### src/rtl/imm_ctrl.sv
// imm_ctrl: sequences the constant/immediate extension unit.
// Takes decoded instruction words from decode, drives the extension unit's
// select (cs) and 6-bit immediate, then hands the final 8-bit constant to
// the register-write/ALU stage together with its destination and op tags.
//
// Handshakes: a transfer happens on a rising clock edge where valid and
// ready are both high. A producer holds valid and its payload stable until
// that transfer. in_ready depends only on state, never on in_valid.
module imm_ctrl #(
  parameter int CNT_W  = 8,
  parameter bit PFX_EN = 1'b1
) (
  input  logic             clk,
  input  logic             rst_n,
  input  logic             in_valid,
  output logic             in_ready,
  input  logic [15:0]      in_instr,
  output logic             cs,
  output logic [5:0]       immediate,
  input  logic [7:0]       ext_immediate,
  output logic             out_valid,
  input  logic             out_ready,
  output logic [2:0]       out_rd,
  output logic [1:0]       out_op,
  output logic [7:0]       out_data,
  output logic             pfx_pending,
  output logic             busy,
  output logic [CNT_W-1:0] drop_count,
  output logic [1:0]       dbg_state
);

  typedef enum logic [1:0] {
    ST_IDLE = 2'd0,
    ST_EXT  = 2'd1,
    ST_OUT  = 2'd2
  } state_t;

  localparam logic [CNT_W-1:0] LP_CNT_ONE = {{(CNT_W-1){1'b0}}, 1'b1};

  state_t           r_state;
  logic             r_cs;
  logic [5:0]       r_imm;
  logic [2:0]       r_rd;
  logic [1:0]       r_op;
  logic [7:0]       r_data;
  logic             r_valid;
  logic             r_pfx_pending;
  logic [1:0]       r_pfx_bits;
  logic [CNT_W-1:0] r_drop;

  logic [3:0]       w_opc;
  logic             w_is_imm;
  logic             w_is_pfx;
  logic [1:0]       w_op_code;
  logic             w_unused_bits;

  assign w_opc         = in_instr[15:12];
  assign w_is_pfx      = PFX_EN && (w_opc == 4'hF);
  // Bits [8:6] carry no meaning for this unit.
  assign w_unused_bits = &in_instr[8:6];

  // Classify the incoming opcode and pick its output op tag.
  always_comb begin
    w_is_imm  = 1'b0;
    w_op_code = 2'b00;
    case (w_opc)
      4'h1: begin w_is_imm = 1'b1; w_op_code = 2'b00; end  // LDI
      4'h2: begin w_is_imm = 1'b1; w_op_code = 2'b01; end  // LDIU
      4'h3: begin w_is_imm = 1'b1; w_op_code = 2'b10; end  // ADDI
      default: begin w_is_imm = 1'b0; w_op_code = 2'b00; end
    endcase
  end

  // Control FSM with all datapath registers and registered outputs.
  always_ff @(posedge clk or negedge rst_n) begin
    if (!rst_n) begin
      r_state       <= ST_IDLE;
      r_cs          <= 1'b0;
      r_imm         <= 6'd0;
      r_rd          <= 3'd0;
      r_op          <= 2'b00;
      r_data        <= 8'd0;
      r_valid       <= 1'b0;
      r_pfx_pending <= 1'b0;
      r_pfx_bits    <= 2'b00;
      r_drop        <= '0;
    end else begin
      case (r_state)
        ST_IDLE: begin
          if (in_valid) begin
            if (w_is_imm) begin
              r_rd    <= in_instr[11:9];
              r_op    <= w_op_code;
              r_imm   <= in_instr[5:0];
              // Only LDIU zero-extends; LDI and ADDI are signed.
              r_cs    <= (w_opc != 4'h2);
              r_state <= ST_EXT;
            end else if (w_is_pfx) begin
              // A later prefix simply replaces an earlier one.
              r_pfx_bits    <= in_instr[1:0];
              r_pfx_pending <= 1'b1;
            end else begin
              // Unknown opcodes are consumed, counted and kill any prefix.
              r_drop        <= r_drop + LP_CNT_ONE;
              r_pfx_pending <= 1'b0;
            end
          end
        end
        ST_EXT: begin
          // One cycle lets the combinational extension unit settle on
          // the registered cs/immediate before we sample it.
          r_data        <= r_pfx_pending ? {r_pfx_bits, r_imm} : ext_immediate;
          r_pfx_pending <= 1'b0;
          r_valid       <= 1'b1;
          r_state       <= ST_OUT;
        end
        ST_OUT: begin
          if (out_ready) begin
            r_valid <= 1'b0;
            r_state <= ST_IDLE;
          end
        end
        default: begin
          r_valid <= 1'b0;
          r_state <= ST_IDLE;
        end
      endcase
    end
  end

  assign in_ready    = (r_state == ST_IDLE);
  assign busy        = (r_state != ST_IDLE);
  assign dbg_state   = r_state;
  assign cs          = r_cs;
  assign immediate   = r_imm;
  assign out_valid   = r_valid;
  assign out_rd      = r_rd;
  assign out_op      = r_op;
  assign out_data    = r_data;
  assign pfx_pending = r_pfx_pending;
  assign drop_count  = r_drop;

endmodule
### config.mk
export PLATFORM = asap7
export DESIGN_NAME = imm_ctrl
export DESIGN_NICKNAME = d
export VERILOG_FILES = /design/src/rtl/imm_ctrl.sv
export SDC_FILE = /design/constraint.sdc
export NUM_CORES = 1
export LEC_CHECK = 0
export ABC_CLOCK_PERIOD_IN_PS = 340
export BUFFER_PORTS_ARGS = -buffer_cell BUFx2_ASAP7_75t_R
export CORE_ASPECT_RATIO = 0.5
export CORE_MARGIN = 1
export CORE_UTILIZATION = 56
export CORNER = BC
export CTS_BUF_LIST = BUFx16f_ASAP7_75t_R
export DETAILED_ROUTE_END_ITERATION = 12
export HOLD_SLACK_MARGIN = 3.0
export PLACE_DENSITY = 0.95
export SLEW_MARGIN = 10
export SYNTH_ARGS = -nofsm -noshare
export SYNTH_HDL_FRONTEND = slang
export SYNTH_SLANG_ARGS = --single-unit
### constraint.sdc
# times in ps, capacitances in fF
create_clock -name clk -period 340 [get_ports clk]
set_input_delay 17 -clock clk [delete_from_list [all_inputs] [get_ports clk]]
set_output_delay 17 -clock clk [all_outputs]
set_load 3 [all_outputs]
### asap7_excerpts/config.mk
# From asap7/config.mk (excerpt)
# A value set with ?= is a default, which the design's own settings replace.
export DONT_USE_CELLS          = *x1p*_ASAP7* *xp*_ASAP7*
export DONT_USE_CELLS          += SDF* ICG*
export MIN_ROUTING_LAYER       ?= M2
export MIN_CLK_ROUTING_LAYER   ?= M4
export MAX_ROUTING_LAYER       ?= M7
### asap7_excerpts/tech.lef
# From asap7/lef/asap7_tech_1x_201209.lef (excerpt)
LAYER M1
  TYPE ROUTING ;
  DIRECTION VERTICAL ;
  PITCH 0.036 ;
  WIDTH 0.018 ;
END M1
LAYER M2
  TYPE ROUTING ;
  DIRECTION HORIZONTAL ;
  WIDTH 0.018 ;
  PITCH 0.045 0.036 ;
END M2
LAYER M3
  TYPE ROUTING ;
  DIRECTION VERTICAL ;
  PITCH 0.036 ;
  WIDTH 0.018 ;
END M3
LAYER M4
  TYPE ROUTING ;
  DIRECTION HORIZONTAL ;
  PITCH 0.048 ;
  WIDTH 0.024 ;
END M4
LAYER M5
  TYPE ROUTING ;
  DIRECTION VERTICAL ;
  PITCH 0.048 ;
  WIDTH 0.024 ;
END M5
LAYER M6
  TYPE ROUTING ;
  DIRECTION HORIZONTAL ;
  PITCH 0.064 ;
  WIDTH 0.032 ;
END M6
LAYER M7
  TYPE ROUTING ;
  DIRECTION VERTICAL ;
  PITCH 0.064 ;
  WIDTH 0.032 ;
  TYPE ROUTING ;
  DIRECTION VERTICAL ;
END M7
# From asap7/lef/asap7sc7p5t_28_R_1x_220121a.lef (excerpt)
SITE asap7sc7p5t
  CLASS CORE ;
  SIZE 0.054 BY 0.270 ;
END asap7sc7p5t
### asap7_excerpts/setRC.tcl
# From asap7/setRC.tcl (excerpt)
# kohm/um and fF/um, for estimates until the routed wires are extracted.
set_layer_rc -layer M2 -resistance 4.62311E-02 -capacitance 1.84542E-01
set_layer_rc -layer M3 -resistance 3.63251E-02 -capacitance 1.53955E-01
set_layer_rc -layer M4 -resistance 2.03083E-02 -capacitance 1.89434E-01
set_layer_rc -layer M5 -resistance 1.93005E-02 -capacitance 1.71593E-01
set_layer_rc -layer M6 -resistance 1.18619E-02 -capacitance 1.76146E-01
set_layer_rc -layer M7 -resistance 1.25311E-02 -capacitance 1.47030E-01
set_wire_rc -signal -resistance 3.23151E-02 -capacitance 1.73323E-01
set_wire_rc -clock -resistance 5.13971E-02 -capacitance 1.44549E-01
### asap7_excerpts/cells.lib
/* An excerpt, not the whole library; the values are those that the flow read. It holds, for a
   selection of cell families, the type with the most total area after synthesis of run 1. It also
   covers part of the worst setup path after layout of run 1. Delay tables are given for some arcs
   of that path. Units and nominal conditions, the same in each file, are given once. Other cells,
   attributes and tables are omitted. */
/* asap7/lib/NLDM/asap7sc7p5t_INVBUF_RVT_FF_nldm_220122.lib.gz */
library (asap7sc7p5t_INVBUF_RVT_FF_nldm_211120) {
  delay_model : table_lookup;
  capacitive_load_unit (1,ff);
  leakage_power_unit : "1pW";
  time_unit : "1ps";
  voltage_unit : "1V";
  nom_temperature : 0;
  nom_voltage : 0.77;
  operating_conditions (PVT_0P77V_0C) {
    process : 1;
    temperature : 0;
    voltage : 0.77;
  }
  lu_table_template (delay_template_7x7_x1) {
    variable_1 : input_net_transition;
    variable_2 : total_output_net_capacitance;
  }
  cell (INVx1_ASAP7_75t_R) {
    area : 0.04374;
    leakage_power () {
      value : 32.6162;
    }
    pin (Y) {
      direction : output;
      function : "!A";
      max_capacitance : 46.08;
    }
    pin (A) {
      direction : input;
      capacitance : 0.683716;
    }
  }
  cell (INVx2_ASAP7_75t_R) {
    area : 0.05832;
    pin (Y) {
      direction : output;
      function : "!A";
      max_capacitance : 92.16;
      timing () {
        related_pin : "A";
        timing_sense : negative_unate;
        timing_type : combinational;
        cell_rise (delay_template_7x7_x1) {
          index_1 ("5, 10, 20, 40, 80, 160, 320");
          index_2 ("1.44, 2.88, 5.76, 11.52, 23.04, 46.08, 92.16");
          values ( \
            "4.89116, 6.83512, 10.7036, 18.2808, 33.4802, 63.7118, 124.294", \
            "6.27745, 8.52927, 12.3304, 19.9639, 35.1223, 65.3697, 125.889", \
            "8.25895, 11.2629, 15.8389, 23.4689, 38.5453, 68.7406, 129.233", \
            "10.978, 14.9511, 21.1601, 30.3434, 45.7047, 75.9444, 136.188", \
            "14.7425, 20.1642, 28.4331, 40.8575, 59.4439, 89.9515, 150.031", \
            "20.3441, 27.3995, 38.5863, 55.3843, 80.322, 117.479, 178.268", \
            "28.7247, 38.2065, 52.6754, 75.2637, 109.333, 159.068, 234.122" \
          );
        }
      }
    }
    pin (A) {
      direction : input;
      capacitance : 1.32045;
    }
  }
}
/* asap7/lib/NLDM/asap7sc7p5t_SIMPLE_RVT_FF_nldm_211120.lib.gz */
library (asap7sc7p5t_SIMPLE_RVT_FF_nldm_250407) {
  lu_table_template (delay_template_7x7) {
    variable_1 : input_net_transition;
    variable_2 : total_output_net_capacitance;
  }
  cell (AND2x2_ASAP7_75t_R) {
    area : 0.08748;
    cell_leakage_power : 91.3895;
    leakage_power () {
      value : 91.3895;
    }
    pin (Y) {
      direction : output;
      function : "(A * B)";
      max_capacitance : 92.16;
    }
    pin (A) {
      direction : input;
      capacitance : 0.565527;
    }
    pin (B) {
      direction : input;
      capacitance : 0.577011;
    }
  }
  cell (AND3x4_ASAP7_75t_R) {
    area : 0.20412;
    pin (Y) {
      direction : output;
      function : "(A * B * C)";
      max_capacitance : 184.32;
      timing () {
        related_pin : "A";
        timing_sense : positive_unate;
        timing_type : combinational;
        cell_fall (delay_template_7x7) {
          index_1 ("5, 10, 20, 40, 80, 160, 320");
          index_2 ("2.88, 5.76, 11.52, 23.04, 46.08, 92.16, 184.32");
          values ( \
            "17.0091, 19.4807, 23.5707, 30.7913, 44.4853, 71.5278, 125.415", \
            "18.6699, 21.1227, 25.23, 32.4551, 46.1569, 73.1899, 127.084", \
            "21.9966, 24.4454, 28.5564, 35.7912, 49.5017, 76.5257, 130.418", \
            "27.5416, 30.0981, 34.3032, 41.593, 55.2894, 82.3179, 136.224", \
            "35.4011, 38.1602, 42.5561, 50.0237, 63.8802, 90.8769, 144.778", \
            "46.7162, 49.7926, 54.5712, 62.287, 76.2523, 103.268, 157.198", \
            "63.364, 66.8129, 72.1177, 80.4668, 94.6754, 121.648, 175.415" \
          );
        }
      }
    }
    pin (A) {
      direction : input;
      capacitance : 1.08526;
    }
    pin (B) {
      direction : input;
      capacitance : 1.04071;
    }
    pin (C) {
      direction : input;
      capacitance : 1.07619;
    }
  }
}
/* asap7/lib/NLDM/asap7sc7p5t_SEQ_RVT_FF_nldm_220123.lib */
library (asap7sc7p5t_SEQ_RVT_FF_nldm_220123) {
  cell (DFFASRHQNx1_ASAP7_75t_R) {
    area : 0.37908;
    leakage_power () {
      value : 190.671;
    }
    pin (QN) {
      direction : output;
      function : "IQN";
      max_capacitance : 46.08;
    }
    pin (CLK) {
      direction : input;
      capacitance : 0.503152;
    }
    pin (D) {
      direction : input;
      capacitance : 0.623429;
    }
    pin (RESETN) {
      direction : input;
      capacitance : 0.802909;
    }
    pin (SETN) {
      direction : input;
      capacitance : 1.16446;
    }
    ff (IQN,IQNN) {
      clear : "!SETN";
      clocked_on : "CLK";
      next_state : "!D";
      preset : "!RESETN";
    }
  }
}
# ---- Use of the excerpt's cells after synthesis of run 1
# lib_cell n total_area_um2
set synth_cells_by_type {}
lappend synth_cells_by_type {DFFASRHQNx1 34 12.889}
lappend synth_cells_by_type {INVx1 33 1.443}
lappend synth_cells_by_type {AND2x2 12 1.050}
lappend synth_cells_by_type {AND3x4 1 0.204}
lappend synth_cells_by_type {INVx2 2 0.117}
lappend synth_cells_by_type {{other types (26)} 80 9.054}
lappend synth_cells_by_type {total 162 24.757}

# ---- Cell delays on the worst setup path of the routed design of run 1
# With extracted wires. A load is pins plus wire; the timer also models wire resistance, so a delay can differ from the table's value at that load.
dict set report layout_path_start {
  kind {register to register}
  launch_clk_at_ps 30.5
}
# lib_cell arc edges wire_delay_in_ps in_slew_ps output_load_fF cell_delay_ps
set layout_arcs {}
lappend layout_arcs {DFFASRHQNx1 {CLK to QN} {rise to fall} 0.0 7.7 7.09 60.3}
lappend layout_arcs {AND3x4 {A to Y} {fall to fall} 0.9 49.1 2.81 29.1}
lappend layout_arcs {AND3x2 {C to Y} {fall to fall} 0.5 9.7 8.70 23.5}
lappend layout_arcs {INVx2 {A to Y} {fall to rise} 1.0 26.1 9.48 22.1}
lappend layout_arcs {AO22x1 {A2 to Y} {rise to rise} 1.5 34.6 0.86 23.8}
dict set report layout_capture {
  arrival_ps 193.3
  required_ps 356.5
  setup_slack_ps 163.1
}

==> results of run 1 <==
-- sequential cells by signal (all words and copies together) (netlist names) --
name / flops
pfx_pending: 1
out_op: 2
drop_count: 8
dbg_state: 2
immediate: 6
cs: 1
out_valid: 1
out_rd: 3
out_data: 8
r_pfx_bits: 2
-- report_power, final --
group / internal (mW) / total (mW) / leakage, nW / switching [mW]
registers: 0.189 / 0.228 / 3.92 / 0.0391
logic: 0.0884 / 0.188 / 10.6 / 0.0996
clock network: 0.136 / 0.200 / 1.71 / 0.0637
total: 0.413 / 0.616 / 16.2 / 0.202
-- path summary, 6_finish.rpt --
kind / start / endpoint / slack [ps] / cells after the start
min in group clk: out_ready / dbg_state[1]$_DFFE_PN0P_ / 5 / 3
max: dbg_state[1]$_DFFE_PN0P_ / out_op[1]$_DFFE_PN0P_ / 163 / 4
max reg2reg: dbg_state[1]$_DFFE_PN0P_ / out_op[1]$_DFFE_PN0P_ / 163 / 4
min: rst_n / out_data[5]$_DFFE_PN0P_ / 3 / 1
min reg2reg: out_op[0]$_DFFE_PN0P_ / out_op[0]$_DFFE_PN0P_ / 40 / 1
max in group asynchronous: rst_n / immediate[1]$_DFFE_PN0P_ / 309 / 1
-- worst max-delay path: cells and delay by family (launching register included) --
kind,cells,cell delay (ps)
AND/OR/NAND/NOR,2,53
AO/OA/AOI/OAI,1,24
flip-flops,1,60
buffers and inverters,1,22
-- cell usage in the layout (no fill, tap or decap), drive strengths merged --
| master | count |
|---|---|
| OA211 | 8 |
| AND5 | 1 |
| XNOR2 | 7 |
| DFFASRHQN | 34 |
| INV | 38 |
| NOR2 | 3 |
| BUF | 66 |
| OR3 | 3 |
| OAI21 | 2 |
| AO22 | 1 |
| TIEHI | 34 |
| OA21 | 1 |
| AND2 | 12 |
| AOI21 | 9 |
| AO21 | 15 |
| OR5 | 3 |
| OR4 | 3 |
| AND4 | 1 |
| AND3 | 3 |
| AO211 | 1 |
| NAND3 | 1 |
| NAND2 | 10 |
| OR2 | 1 |
-- per-stage QoR --
| stage | cells | hold WS, ps |
|---|---|---|
| floorplan | 195 | 0.0965 |
| global placement | 280 | 33.0 |
| detailed placement | 280 | 33.3 |
| CTS | 290 | 3.05 |
| global route | 291 | 4.73 |
| finish | 291 | 2.92 |
-- cell families after synthesis --
logic type      after synthesis  share of synthesized area
compound gates               37                      0.167
buf+inv                      42                     0.0925
flops                        34                      0.521
xor+xnor                      7                     0.0489
other cells                   1                    0.00177
simple gates                 41                      0.170
-- final cells by class --
cell class	instances	area, um2	share of cell area
sequential	34	12.9	0.394
multi-input combinational	85	9.54	0.292
clock buffer	5	1.60	0.0491
clock inverter	3	0.160	0.00491
tie	34	1.49	0.0455
tap	34	0.991	0.0303
inverter	35	1.56	0.0477
timing repair buffer	61	4.45	0.136
-- metal layers --
metal | global-route usage | share of wire
M2 | 0.151 | 0.32
M3 | 0.158 | 0.48
M4 | 0.0380 | 0.11
M5 | 0.0413 | 0.079
M6 | 0 | 0
M7 | 0 | 0
==> run_results.csv, run 1 <==
group,metric,value,unit
timing,setup_viol,0,
power_and_ir_drop,peakVddDrop,7.55,mV
die,ios,62,
grt,grt_pass1_vias,1713,
die,die_x,11.4,um
routing,viasPerCell,6.14,
routing,drt_wl_total,454,um
timing,fmax,5.65,GHz
synth,synthArstFlopShare,1.00,
setup_path,crit_type,"reg2reg",
routing,wl_m3,219,um
final_layout,fillers,190,
min_path,hp-class,"in2async",
routing,drt_iter0_markers,26,
die,fp-row-count,17,
synth,synth_top_area_cell,"DFFASRHQNx1",
final_layout,n_antenna_cell,0,
routing,firstDrtPassIters,3,
grt,grt_max_degree,35,
cts,htreeDepth,2,
power_and_ir_drop,power.density,18800,nW/um2
synth,ys_types,31,
status,status,"finished clean",
setup_path,cp_slowest_stage_delay,60,ps
timing,setup_slack,163,ps
synth,yosysWarnings,1,
placed_design,dp_slack,167,ps
die,dieArea,76.4,um2
timing,finalCriticalPeriod,177,ps
synth,avgSynthCellArea,0.153,um2
setup_path,cp_max_fo,12,
final_layout,fin_util,0.762,
final_layout,num-nets-final,284,
synth,ys_seq_elements,34,
final_layout,syn2layout_area_growth,32.0,%
die,die_h,6.70,um
setup_path,required,356,ps
synth,synth_ff_type,"DFFASRHQNx1",
synth,yosysMostFrequentCell,"DFFASRHQNx1",
timing,clock_skew,1.87,ps
timing,fin_tns_setup,0,ps
setup_path,endpoint_kind,"flip-flop",
synth,synth_cells,162,
cts,cts_max_path_buffers,2,
setup_path,worstPathArrival,193,ps
timing,period_share,0.520,
placed_design,hpwl,355,um
grt,grt_usage,0.0784,
cts,clock_latency,31,ps
grt,grt_pass1_wl,752,um
cts,post_cts_resized,0,
synth,synthTopCellsByArea,"DFFASRHQNx1, INVx1, AND2x2, AOI21x1, XNOR2x1",
grt,grt-ovfl-total,0,
final_layout,drive_gt1_frac,0.420,
timing,hold_viol,0,
placed_design,io_buffers,58,
synth,ys_seq_area_frac,0.521,
timing,rsz0062_at_grt,"no",
routing,m2_length,145,um
final_layout,final_area,32.7,um2
routing,ant_nets,0,
cts,cts_tree,"done",
power_and_ir_drop,cellLeakagePower,16.2,nW
setup_path,worstSetupStartpointType,"flip-flop",
routing,drc,0,
cts,cts_inserted_buffers,5,
synth,syn_area,24.8,um2
cts,cts_root_buf,"BUFx16f",
die,fp.coreArea,42.9,um2
routing,m4_length,51,um
routing,vias,1788,
setup_path,cp_slowest_cell,"DFFASRHQNx1",
timing,finalMaxSlewViolations,0,
placed_design,dpl-instance-area,30.7,um2
job,drv_cap,0,
power_and_ir_drop,totalPowerFinal,616,uW
synth,netlist_top_cells_count,"DFFASRHQNx1, INVx1, AND2x2",
die,start_util,0.577,
routing,wire_per_inst,1.56,um
timing,slew_headroom,0.640,
cts,clock-sinks,34,
cts,post-cts-setup-buffer-count,0,
cts,cts.clk_slew.worst_paths,8,ps
cts,hold_buffers,2,
timing,worst-slew-pin-transition,115,ps
synth,netlist.area_leader.share,0.521,
setup_path,crit_chain,"AND3x4 > AND3x2 > INVx2 > AO22x1",
placed_design,gp_congestion,0.490,
(Power assumes the default switching activity.)
==> inputs of run 2 (changes only) <==
--- a/config.mk
+++ b/config.mk
@@ -5,16 +5,16 @@
 export SDC_FILE = /design/constraint.sdc
 export NUM_CORES = 1
 export LEC_CHECK = 0
-export ABC_CLOCK_PERIOD_IN_PS = 340
+export ABC_CLOCK_PERIOD_IN_PS = 150
 export BUFFER_PORTS_ARGS = -buffer_cell BUFx2_ASAP7_75t_R
 export CORE_ASPECT_RATIO = 0.5
 export CORE_MARGIN = 1
-export CORE_UTILIZATION = 56
+export CORE_UTILIZATION = 47
 export CORNER = BC
 export CTS_BUF_LIST = BUFx16f_ASAP7_75t_R
 export DETAILED_ROUTE_END_ITERATION = 12
 export HOLD_SLACK_MARGIN = 3.0
-export PLACE_DENSITY = 0.95
+export PLACE_DENSITY = 0.87
 export SLEW_MARGIN = 10
 export SYNTH_ARGS = -nofsm -noshare
 export SYNTH_HDL_FRONTEND = slang
==> constraint.sdc (replaced) <==
# times in ps, capacitances in fF
create_clock -name clk -period 150 [get_ports clk]
set_input_delay 7.5 -clock clk [delete_from_list [all_inputs] [get_ports clk]]
set_output_delay 7.5 -clock clk [all_outputs]
set_load 3 [all_outputs]
==> run 2 against run 1 <==
The flow now finishes with violations (negative setup slack). Register-to-register slack lost 170 ps. Critical path type unchanged. First-iteration DRC count up 23%. Sequential power is 120% higher. Cell area grew 5.3%. Combinational power increased by 140%. Final cell count increased by 5.8%. Clock skew increased by 1.3 ps. Clock power grew 120%.
==> run_results.csv, run 2 (same netlist as run 1, synthesis figures left out) <==
group,metric,value,unit
cts,cts.clk_slew.worst_paths,8,ps
final_layout,fin_util,0.694,
grt,grt_pass1_vias,1834,
die,die_h,7.13,um
final_layout,final_common_cell,"BUFx2",
setup_path,reg2reg_from,"dbg_state[0]$_DFFE_PN0P_",
final_layout,drive_gt1_frac,0.463,
die,die_x,12.3,um
routing,vias,1872,
final_layout,layout_common_cells,"BUFx2, DFFASRHQNx1, TIEHIx1",
setup_path,endpoint_kind,"flip-flop",
power_and_ir_drop,cellLeakagePower,18.0,nW
die,fp-row-count,18,
timing,hold_viol,0,
job,drv_cap,0,
placed_design,gp_congestion,0.482,
power_and_ir_drop,totalPowerFinal,1.41,mW
setup_path,cp_max_fo,7,
placed_design,dpl-instance-area,31.4,um2
timing,worst-slew-pin-transition,111,ps
timing,worst_hold_slack,2.76,ps
routing,drc,0,
grt,grt_max_degree,35,
setup_path,ff2ff_setup_slack,-2,ps
final_layout,instances_no_fill,308,
status,violations,"negative setup slack",
setup_path,cp_slowest_cell,"DFFASRHQNx1",
placed_design,hpwl,381,um
timing,finalCriticalPeriod,152,ps
cts,cts_inserted_buffers,5,
timing,clock_skew,3.21,ps
status,status,"complete, but fails checks",
power_and_ir_drop,peakVddDrop,15.5,mV
cts,cts_root_buf,"BUFx16f",
setup_path,crit_type,"reg2reg",
final_layout,final_area,34.4,um2
timing,setup_slack,-1.91,ps
timing,period_share,1.01,
setup_path,cp_slowest_stage_delay,49,ps
cts,cts_max_path_buffers,2,
final_layout,syn2layout_area_growth,39.0,%
placed_design,placed_cells,288,
cts,clock-sinks,34,
setup_path,worstPathArrival,167,ps
timing,finalMaxSlewViolations,0,
cts,clock_latency,32,ps
placed_design,io_buffers,58,
die,dieArea,87.5,um2
routing,viasPerCell,6.08,
die,start_util,0.499,
final_layout,n_antenna_cell,0,
final_layout,num-nets-final,301,
routing,firstDrtPassIters,3,
cts,htreeDepth,2,
routing,ant_nets,0,
routing,drt_iter0_markers,32,
setup_path,worstSetupStartpointType,"flip-flop",
setup_path,worst_r2r_endpoint,"drop_count[6]$_DFFE_PN0P_",
timing,slew_headroom,0.653,
die,ios,62,
grt,grt_pass1_wl,829,um
min_path,hp-class,"in2async",
timing,setup_viol,3,
power_and_ir_drop,power.density,41100,nW/um2
timing,fmax,6.58,GHz
grt,grt-ovfl-total,0,
grt,grt_usage,0.0747,
setup_path,crit_chain,"NAND3x1 > AO211x2 > OR5x1 > XNOR2x1",
die,fp.coreArea,49.6,um2
setup_path,required,166,ps
routing,wire_per_inst,1.65,um
setup_path,reg2regPathDepth,4,
cts,cts_tree,"done",
timing,rsz0062_at_grt,"yes",
routing,drt_wl_total,508,um
==> run 2: cell count changes in the layout (fill, tap and decap cells not counted) <==
cell    previous run  this run
INVx5              0         1
AO22x1             1         0
BUFx2             61        69
AO22x2             0         1
AND3x4             1         2
BUFx3              0         7
INVx1             34        32
AND2x4             0         2
AND3x2             1         0
INVx2              4         3
AND2x2            12        10
BUFx6f             0         2
==> run 2: power breakdown <==
part / internal [mW] / leakage [nW] / switching (mW)
sequential: 0.428 / 3.92 / 0.0837
clock: 0.305 / 1.66 / 0.138
combinational: 0.220 / 12.4 / 0.240
==> run 2: metal layers <==
metal | vias up | track usage | wire [um]
M6 | 0 | 0 | 0
M2 | 998 | 0.143 | 157
M1 | 694 | - | -
M4 | 46 | 0.0333 | 53
M7 | - | 0 | 0
M5 | 0 | 0.0355 | 37
M3 | 134 | 0.156 | 260
==> run 2: worst max-delay path: cells and delay by family, from the launching register on <==
family	cells	cell delay (ps)
and+or+nand+nor	2	49
xor gates and xnor gates	1	10
DFF	1	49
AOI/OAI and AO/OA	1	25
==> run 2: what timing repair did <==
| item | CTS | global route |
|---|---|---|
| endpoints found under the setup margin | 13 | 20 |
| pin swaps | 4 | 5 |
| cloned | 0 | 0 |
| setup buffers | 1 | 0 |
| gates resized for setup | 2 | 7 |
| endpoints found under the hold margin | 45 | 2 |
| hold buffers | 11 | 2 |
==> run 2: worst max path at each step <==
stage,start,end,slack (ps),cells after the start
6_report,dbg_state[0]$_DFFE_PN0P_,drop_count[6]$_DFFE_PN0P_,-2,4
2_1_floorplan,dbg_state[0]$_DFFE_PN0P_,immediate[0]$_DFFE_PN0P_,-3,5
5_1_grt,dbg_state[0]$_DFFE_PN0P_,drop_count[6]$_DFFE_PN0P_,-4,4
4_1_cts,dbg_state[0]$_DFFE_PN0P_,drop_count[6]$_DFFE_PN0P_,-0.6,4
3_3_place_gp,dbg_state[0]$_DFFE_PN0P_,out_op[1]$_DFFE_PN0P_,-0.4,4
3_5_place_dp,dbg_state[0]$_DFFE_PN0P_,out_op[1]$_DFFE_PN0P_,-2,4
==> run 2: area by class of cell <==
class / count / area (um2)
clock buffers: 5 / 1.60
clock inverters: 1 / 0.0583
fillers: 252 / 15.2
inverters: 35 / 1.62
multi-input cells: 85 / 9.77
flip-flops and latches: 34 / 12.9
well taps: 36 / 1.05
tie cells: 34 / 1.49
repair buffers: 78 / 5.93
==> run 2: through the flow <==
stage                     worst slack [ps]  TNS [ps]
after floorplan                      -3.28     -32.3
after CTS                           -0.605    -0.605
final                                -1.91     -3.06
after global routing                 -4.14     -14.2
after global placement              -0.394    -0.394
after detailed placement             -1.97     -3.70
